`src/rtl/down_counter_16.sv`:
```
// down_counter_16: loadable down-counter/timer with one-cycle terminal-count pulse.
// Ports: clock, reset (sync, active-high), enable (tick qualifier), load/load_value (period),
//        stop (abort, no done), count (current value), busy (RUN), done (terminal pulse).
// Optional: define DOWN_COUNTER_AUTO_RELOAD_EN for periodic reload from the stored period.
module down_counter_16 #(
  parameter int BIT_SZ = 16
) (
  input  logic              clock,
  input  logic              reset,
  input  logic              enable,
  input  logic              load,
  input  logic [BIT_SZ-1:0] load_value,
  input  logic              stop,
  output logic [BIT_SZ-1:0] count,
  output logic              busy,
  output logic              done
);
  typedef enum logic [1:0] {IDLE, RUN, DONE} state_t;
  localparam logic [BIT_SZ-1:0] ONE = BIT_SZ'(1);
  state_t state, state_nx;
  logic [BIT_SZ-1:0] count_nx;
`ifdef DOWN_COUNTER_AUTO_RELOAD_EN
  logic [BIT_SZ-1:0] reload, reload_nx;
  logic pulse, pulse_nx;
`endif
  always_comb begin
    state_nx = state;
    count_nx = count;
`ifdef DOWN_COUNTER_AUTO_RELOAD_EN
    reload_nx = reload;
    pulse_nx = 1'b0;
`endif
    if (load) begin
      count_nx = load_value;
      state_nx = load_value == '0 ? DONE : RUN;
`ifdef DOWN_COUNTER_AUTO_RELOAD_EN
      reload_nx = load_value;
`endif
    end else if (state == DONE || (state == RUN && stop)) begin
      state_nx = IDLE;
    end else if (state == RUN && enable) begin
`ifdef DOWN_COUNTER_AUTO_RELOAD_EN
      // terminal tick wraps to the stored period and stays in RUN
      count_nx = count == ONE ? reload : count - ONE;
      pulse_nx = count == ONE;
`else
      count_nx = count - ONE;
      state_nx = count == ONE ? DONE : RUN;
`endif
    end
`ifdef DOWN_COUNTER_AUTO_RELOAD_EN
    pulse_nx = pulse_nx | (state_nx == DONE);
`endif
  end
  always_ff @(posedge clock) begin
    if (reset) begin
      state <= IDLE;
      count <= '0;
`ifdef DOWN_COUNTER_AUTO_RELOAD_EN
      reload <= '0;
      pulse <= 1'b0;
`endif
    end else begin
      state <= state_nx;
      count <= count_nx;
`ifdef DOWN_COUNTER_AUTO_RELOAD_EN
      reload <= reload_nx;
      pulse <= pulse_nx;
`endif
    end
  end
  assign busy = state == RUN;
`ifdef DOWN_COUNTER_AUTO_RELOAD_EN
  assign done = pulse;
`else
  assign done = state == DONE;
`endif
endmodule

```
`config.mk`:
```
export PLATFORM = asap7
export DESIGN_NAME = down_counter_16
export DESIGN_NICKNAME = d
export VERILOG_FILES = /design/src/rtl/down_counter_16.sv
export SDC_FILE = /design/constraint.sdc
export NUM_CORES = 1
export LEC_CHECK = 0
export BUFFER_PORTS_ARGS = -buffer_cell BUFx2_ASAP7_75t_R
export CORE_MARGIN = 1.5
export CORE_UTILIZATION = 32
export CORNER = BC
export CTS_CLUSTER_SIZE = 10
export DETAILED_ROUTE_END_ITERATION = 12
export GPL_TIMING_DRIVEN = 0
export PLACE_DENSITY = 0.57
export SLEW_MARGIN = 15
export SYNTH_ARGS = -nofsm -noshare
export SYNTH_HDL_FRONTEND = slang
export SYNTH_SLANG_ARGS = --single-unit
```
`constraint.sdc`:
```
# times in ps, capacitances in fF
create_clock -name clock -period 490 [get_ports clock]
set_input_delay 73.5 -clock clock [delete_from_list [all_inputs] [get_ports clock]]
set_output_delay 73.5 -clock clock [all_outputs]
set_load 1 [all_outputs]
```
`asap7_excerpts/config.mk`:
```
# Some lines of asap7/config.mk
# A value set with ?= is a default, which the design's own settings replace.
export DONT_USE_CELLS          = *x1p*_ASAP7* *xp*_ASAP7*
export DONT_USE_CELLS          += SDF* ICG*
export PLACE_DENSITY ?= 0.60
export MIN_ROUTING_LAYER       ?= M2
export MIN_CLK_ROUTING_LAYER   ?= M4
export MAX_ROUTING_LAYER       ?= M7
```
`asap7_excerpts/tech.lef`:
```
# Some lines of asap7/lef/asap7_tech_1x_201209.lef
LAYER M2
  TYPE ROUTING ;
  DIRECTION HORIZONTAL ;
  WIDTH 0.018 ;
  PITCH 0.045 0.036 ;
END M2
LAYER M3
  TYPE ROUTING ;
  DIRECTION VERTICAL ;
  PITCH 0.036 ;
  WIDTH 0.018 ;
END M3
LAYER M4
  TYPE ROUTING ;
  DIRECTION HORIZONTAL ;
  PITCH 0.048 ;
  WIDTH 0.024 ;
END M4
LAYER M5
  TYPE ROUTING ;
  DIRECTION VERTICAL ;
  PITCH 0.048 ;
  WIDTH 0.024 ;
END M5
LAYER M6
  TYPE ROUTING ;
  DIRECTION HORIZONTAL ;
  PITCH 0.064 ;
  WIDTH 0.032 ;
END M6
LAYER M7
  TYPE ROUTING ;
  DIRECTION VERTICAL ;
  PITCH 0.064 ;
  WIDTH 0.032 ;
  TYPE ROUTING ;
  DIRECTION VERTICAL ;
END M7
# Some lines of asap7/lef/asap7sc7p5t_28_R_1x_220121a.lef
SITE asap7sc7p5t
  CLASS CORE ;
  SIZE 0.054 BY 0.270 ;
END asap7sc7p5t
```
`asap7_excerpts/setRC.tcl`:
```
# Some lines of asap7/setRC.tcl
# kohm/um and fF/um, for estimates until the routed wires are extracted.
set_layer_rc -layer M2 -resistance 4.62311E-02 -capacitance 1.84542E-01
set_layer_rc -layer M3 -resistance 3.63251E-02 -capacitance 1.53955E-01
set_layer_rc -layer M4 -resistance 2.03083E-02 -capacitance 1.89434E-01
set_layer_rc -layer M5 -resistance 1.93005E-02 -capacitance 1.71593E-01
set_layer_rc -layer M6 -resistance 1.18619E-02 -capacitance 1.76146E-01
set_layer_rc -layer M7 -resistance 1.25311E-02 -capacitance 1.47030E-01
set_wire_rc -signal -resistance 3.23151E-02 -capacitance 1.73323E-01
set_wire_rc -clock -resistance 5.13971E-02 -capacitance 1.44549E-01
```
`asap7_excerpts/cells.lib`:
```
/* Parts of the Liberty data used for synthesis and timing (excerpt, values as in the source). It
   holds, for a selection of cell families, the type with the most instances after synthesis. It
   also covers part of the worst setup path after synthesis. Some of that path's arcs have their
   delay table, in full. Further tables are examples, with their first few index points only. Units
   and nominal conditions, the same in each file, are given once. Everything else is left out. */
/* asap7/lib/NLDM/asap7sc7p5t_INVBUF_RVT_FF_nldm_220122.lib.gz */
library (asap7sc7p5t_INVBUF_RVT_FF_nldm_211120) {
  delay_model : table_lookup;
  capacitive_load_unit (1,ff);
  leakage_power_unit : "1pW";
  time_unit : "1ps";
  voltage_unit : "1V";
  input_threshold_pct_fall : 50;
  input_threshold_pct_rise : 50;
  nom_temperature : 0;
  nom_voltage : 0.77;
  output_threshold_pct_fall : 50;
  output_threshold_pct_rise : 50;
  slew_lower_threshold_pct_fall : 10;
  slew_lower_threshold_pct_rise : 10;
  slew_upper_threshold_pct_fall : 90;
  slew_upper_threshold_pct_rise : 90;
  operating_conditions (PVT_0P77V_0C) {
    process : 1;
    temperature : 0;
    voltage : 0.77;
  }
  cell (INVx1_ASAP7_75t_R) {
    area : 0.04374;
    leakage_power () {
      value : 32.6162;
    }
    pin (Y) {
      direction : output;
      function : "!A";
    }
    pin (A) {
      direction : input;
      capacitance : 0.683716;
    }
  }
}
/* asap7/lib/NLDM/asap7sc7p5t_OA_RVT_FF_nldm_211120.lib.gz */
library (asap7sc7p5t_OA_RVT_FF_nldm_211120) {
  cell (OA21x2_ASAP7_75t_R) {
    area : 0.10206;
    leakage_power () {
      value : 118.393;
    }
    pin (Y) {
      direction : output;
      function : "(A1 * B) + (A2 * B)";
    }
    pin (A1) {
      direction : input;
      capacitance : 0.618357;
    }
    pin (A2) {
      direction : input;
      capacitance : 0.64849;
    }
    pin (B) {
      direction : input;
      capacitance : 0.636321;
    }
  }
}
/* asap7/lib/NLDM/asap7sc7p5t_SIMPLE_RVT_FF_nldm_211120.lib.gz */
library (asap7sc7p5t_SIMPLE_RVT_FF_nldm_250407) {
  lu_table_template (delay_template_7x7) {
    variable_1 : input_net_transition;
    variable_2 : total_output_net_capacitance;
  }
  cell (AND3x1_ASAP7_75t_R) {
    area : 0.08748;
    cell_leakage_power : 64.4823;
    leakage_power () {
      value : 64.4823;
    }
    pin (Y) {
      direction : output;
      function : "(A * B * C)";
      timing () {
        related_pin : "C";
        timing_sense : positive_unate;
        timing_type : combinational;
        cell_fall (delay_template_7x7) {
          index_1 ("5, 10, 20, 40, 80, 160, 320");
          index_2 ("0.72, 1.44, 2.88, 5.76, 11.52, 23.04, 46.08");
          values ( \
            "11.4215, 13.3751, 16.9057, 23.6723, 37.0274, 63.6743, 116.904", \
            "13.1027, 15.0537, 18.5917, 25.3606, 38.7264, 65.3638, 118.613", \
            "15.9746, 17.9579, 21.5274, 28.2997, 41.6746, 68.3109, 121.508", \
            "20.0091, 22.0642, 25.6933, 32.5355, 45.9396, 72.5796, 125.792", \
            "25.5281, 27.711, 31.4229, 38.2771, 51.6962, 78.3985, 131.616", \
            "33.1798, 35.5966, 39.5165, 46.4319, 59.8208, 86.5019, 139.816", \
            "44.1841, 46.9954, 51.2825, 58.402, 71.8316, 98.5371, 151.861" \
          );
        }
      }
    }
    pin (A) {
      direction : input;
      capacitance : 0.653322;
    }
    pin (B) {
      direction : input;
      capacitance : 0.612447;
    }
    pin (C) {
      direction : input;
      capacitance : 0.645417;
    }
  }
  cell (OR4x1_ASAP7_75t_R) {
    area : 0.10206;
    pin (Y) {
      direction : output;
      function : "(A) + (B) + (C) + (D)";
      timing () {
        related_pin : "D";
        timing_sense : positive_unate;
        timing_type : combinational;
        cell_fall (delay_template_7x7) {
          index_1 ("5, 10, 20, 40, 80, 160, 320");
          index_2 ("0.72, 1.44, 2.88, 5.76, 11.52, 23.04, 46.08");
          values ( \
            "25.4774, 28.3551, 33.0621, 40.9857, 55.1036, 82.0395, 135.341", \
            "26.2724, 29.148, 33.85, 41.7729, 55.8902, 82.8226, 136.125", \
            "27.7786, 30.6621, 35.3639, 43.2724, 57.4055, 84.3501, 137.654", \
            "30.1552, 33.0999, 37.8695, 45.8455, 59.9948, 86.9274, 140.229", \
            "33.5614, 36.5843, 41.473, 49.6212, 63.9987, 91.0379, 144.367", \
            "39.403, 42.5948, 47.7187, 56.1561, 70.6351, 97.8213, 151.307", \
            "50.4451, 53.9127, 59.4377, 68.282, 83.3181, 110.779, 164.325" \
          );
        }
      }
    }
    pin (A) {
      direction : input;
      capacitance : 0.65693;
    }
    pin (B) {
      direction : input;
      capacitance : 0.613645;
    }
    pin (C) {
      direction : input;
      capacitance : 0.612334;
    }
    pin (D) {
      direction : input;
      capacitance : 0.630443;
    }
  }
}
/* asap7/lib/NLDM/asap7sc7p5t_SEQ_RVT_FF_nldm_220123.lib */
library (asap7sc7p5t_SEQ_RVT_FF_nldm_220123) {
  power_lut_template (passive_power_template_7x1) {
    variable_1 : input_transition_time;
  }
  cell (DFFHQNx1_ASAP7_75t_R) {
    area : 0.2916;
    leakage_power () {
      value : 150.698;
    }
    pin (QN) {
      direction : output;
      function : "IQN";
    }
    pin (CLK) {
      direction : input;
      capacitance : 0.52201;
      internal_power () {
        when : "(!D * !QN)";
        fall_power (passive_power_template_7x1) {
          index_1 ("5, 10");
          values ( \
            "0.729938, 0.724046" \
          );
        }
      }
    }
    pin (D) {
      direction : input;
      capacitance : 0.62135;
    }
    ff (IQN,IQNN) {
      clocked_on : "CLK";
      next_state : "!D";
    }
  }
}
```
Use of the excerpt's cells after synthesis:

Cells by type
* INVx1: number 25, area 1.094 µm²
* DFFHQNx1: number 18, area 5.249 µm²
* AND3x1: number 15, area 1.312 µm²
* OA21x2: number 8, area 0.816 µm²
* OR4x1: number 4, area 0.408 µm²
* types not in the excerpt (26): number 90, area 9.652 µm²
* total: number 160, area 18.531 µm²

Worst setup path after synthesis, arc by arc:

Ideal clock, no wire load.

* kind: input -> register
* arrival at the input port: 73.5 ps

Arcs
* OR4x1: arc D -> Y, edges fall -> fall, input slew 0.0 ps, load 0.56 fF, cell delay 24.0 ps
* OR5x1: arc E -> Y, edges fall -> fall, input slew 9.1 ps, load 0.56 fF, cell delay 31.5 ps
* OR5x1: arc E -> Y, edges fall -> fall, input slew 10.5 ps, load 1.21 fF, cell delay 34.6 ps
* AND3x1: arc C -> Y, edges fall -> fall, input slew 14.1 ps, load 0.44 fF, cell delay 13.5 ps
* AO32x1: arc B2 -> Y, edges fall -> fall, input slew 5.3 ps, load 0.62 fF, cell delay 20.7 ps

* arrival time: 197.8 ps
* data required time: 480.8 ps
* setup slack: 283.0 ps

==> summary.md <==
| Metric | Value |
|---|---|
| Status | finished clean |
| TritonCTS Buffers | 3 |
| Yosys cell types | 31 |
| Synth Flop Type | DFFHQNx1 |
| Setup TNS | 0 ps |
| Compound-Gate Fraction of Synth Area | 22.0% |
| Later-pin clock latency in the skew report | about 35 ps |
| Post-CTS Hold Buffers | 0 |
| Drt total wl | around 490 um |
| Largest net degree at the start of global routing | 11 |
| Core Region | roughly 55 um2 |
| Most frequent cell after synthesis | INVx1 |
| Detail Route Antenna Nets | 0 |
| Placer Congestion | ~0.52 |
| DR vias/cell | about 6.5 |
| Synthesized area | around 19 um2 |
| Nature of the critical path endpoint | output pin |
| # setup viols final | 0 |
| All-Layer GR Usage | 5.31% |
| Fin nets | approximately 220 |
| VDD IR-drop max | approximately 1400 uV |
| Slew Viols, Final | 0 |
| Vias after detailed routing | between 1.5k and 2k |
| # diodes | 0 |
| Root Driver | BUFx2 |
| DR DRC count | 0 |
| Synthesized-area fraction occupied by adder cells | 0% |
| Worst-case reg-to-reg path depth | 5 |
| Starting Density | 33.6% |
| Critical path arrival | around 140 ps |
| Fin. Hold Viols | 0 |
| # IOs | 39 |
| Max-Slew Margin vs Limit | about 86% |
| 1st-iter DRT viols | 17 |
| Avg Synthesized Cell Area | approximately 0.12 um2 |
| CP Launch Type | register |
| PostCTS Resize Cnt | 0 |
| Detailed Routing Iterations Pass 1 | 4 |
| Critical Path RT | between 400 and 500 ps |
| CTS tree | built |
| Mapped Nets | 181 |
| Hold crit path type | reg2reg |
| Largest area contributor in the netlist | DFFHQNx1 |
| Synth cell count leaders | INVx1 (25), DFFHQNx1 (18), AND3x1 (15), AND2x2 (12) |
| # port buffers | 38 |
| Die H | about 11 um |
| WL M2 | between 200 and 250 um |
| First-pass GRT wire length | around 750 um |
| Hold depth | 2 |
| Wire length on M3 | a little over 200 um |
| Post-DP HPWL | approximately 380 um |
| Max Cap Viol | 0 |
| Vias in the first global route | ~1.5k |
| Largest cells by area after synthesis | DFFHQNx1 (28%), AND3x1 (7.1%), INVx1 (5.9%) |
| Setup Skew | ~2.5 ps |
| Period utilization | between 40 and 50% |
| Pwr Total | around 150 uW |
| Yosys top cell area share | 28.3% |
| RSZ-0062 raised after global routing | no |
| Die ar. | approximately 110 um2 |
| Maximum buffer depth of the clock tree | 2 |
| Syn-to-layout area delta | 25.3% |
| Crit-path max FO | 6 |
| WS Path Type | reg2out |
| Site row count | 27 |
| Final min period | around 210 ps |
| M4 WL | 52 um |
| Wire per inst | between 1.5 and 2 um |
| Post-synthesis xor/xnor area fraction | under 10% |
| Post-synth ARST share | 0% |
| Share of layout cells above drive strength 1 | slightly above 40% |
| P_leak | 14.3 nW |
| Setup Buffers After CTS | 0 |
| Worst-margin pin slew | 43.8 ps |
| CTS sink count | 18 |
| Die Wd | ~11 um |
| Cells after Synth | 160 |
| CTS H-tree depth | 1 |
| Synth warn | 1 |
| Simple-Gate Fraction of Synth Area | roughly 37% |
| GRT overflow | 0 |
| Clk slew on worst S/H paths | 26 ps |
| Seq/Total Area, Yosys | between 20 and 30% |
| Power Density | about 6400 nW/um2 |
| Yosys reg bits | 18 |
| Main combinational cell family by area after synthesis | simple AND/OR/NAND/NOR gates |
| Achievable clock frequency | between 4000 and 5000 MHz |
[flip-flops by register name, indices dropped and copies added, names as in the netlist]
register,flops
state,2
count,16
[worst paths after layout]
kind | endpoint | startpoint | slack, ps
min | count[7]$_SDFFE_PP0P_ | count[7]$_SDFFE_PP0P_ | 51
min reg2reg | count[7]$_SDFFE_PP0P_ | count[7]$_SDFFE_PP0P_ | 51
max | done | state[1]$_SDFFE_PP0P_ | 281
max reg2reg | count[14]$_SDFFE_PP0P_ | count[2]$_SDFFE_PP0P_ | 298
[cell families after synthesis]
kind of cell,Yosys count
xor gates and xnor gates,4
and+or+nand+nor,70
buffers and inverters,33
DFF,18
AOI/OAI and AO/OA,35
[where the power goes]
part	internal [mW]	switching, mW	leakage, nW
Clock	0.0132	0.0199	0.217
Combinational	0.0255	0.0254	11.2
Sequential	0.0601	0.00459	2.91
[stage by stage]
step                      setup WS, ps  hold slack, ps  cells  instance area [um2]  utilization, %
after floorplan                    283            46.2    160                 18.5               -
after global placement             257            49.4    252                 22.9            41.5
after detailed placement           257            48.7    252                 22.9            41.5
after CTS                          280            49.6    256                 23.2            42.1
after global routing               275            50.6    256                 23.2            42.1
final                              281            50.7    256                 23.2            42.1
[critical path, cell delays in order, from the launching register on]
cell and delay (ps):
DFFHQNx1 51, INVx1 16, AND2x4 19, BUFx2 14
[metal layers]
layer  GRT usage, %  share of wire (%)  vias to the layer above
M4             2.56                 11                       15
M1                -                  -                      655
M3             9.07                 42                      110
M2             13.0                 44                      887
M5             1.34                3.1                        0
M6                0                  0                        0
M7                0                  0                        -
[cell type report]
type                            count  area [um2]
Buffer                              8       0.671
Clock buffer                        4       0.335
Fill cell                         314        31.9
Inverter                           25        1.09
Multi-Input combinational cell    109        11.5
Sequential cell                    18        5.25
Tap cell                           54        1.57
Timing Repair Buffer               38        2.77
[layout by cell type, fill, tap and decap left out, drive strengths merged, types with 2 or more instances in the layout]
cell type  instances
BUF               50
INV               25
DFFHQN            18
AND3              15
AND2              13
OR3                9
OA21               8
AO21               7
NAND2              6
AND4               6
AOI21              5
OR4                5
NOR2               4
AND5               4
AO32               4
XNOR2              4
OR5                4
AOI211             3
OA211              3
OR2                2
OAI21              2
AOI22              2
(Power assumes the default switching activity.)
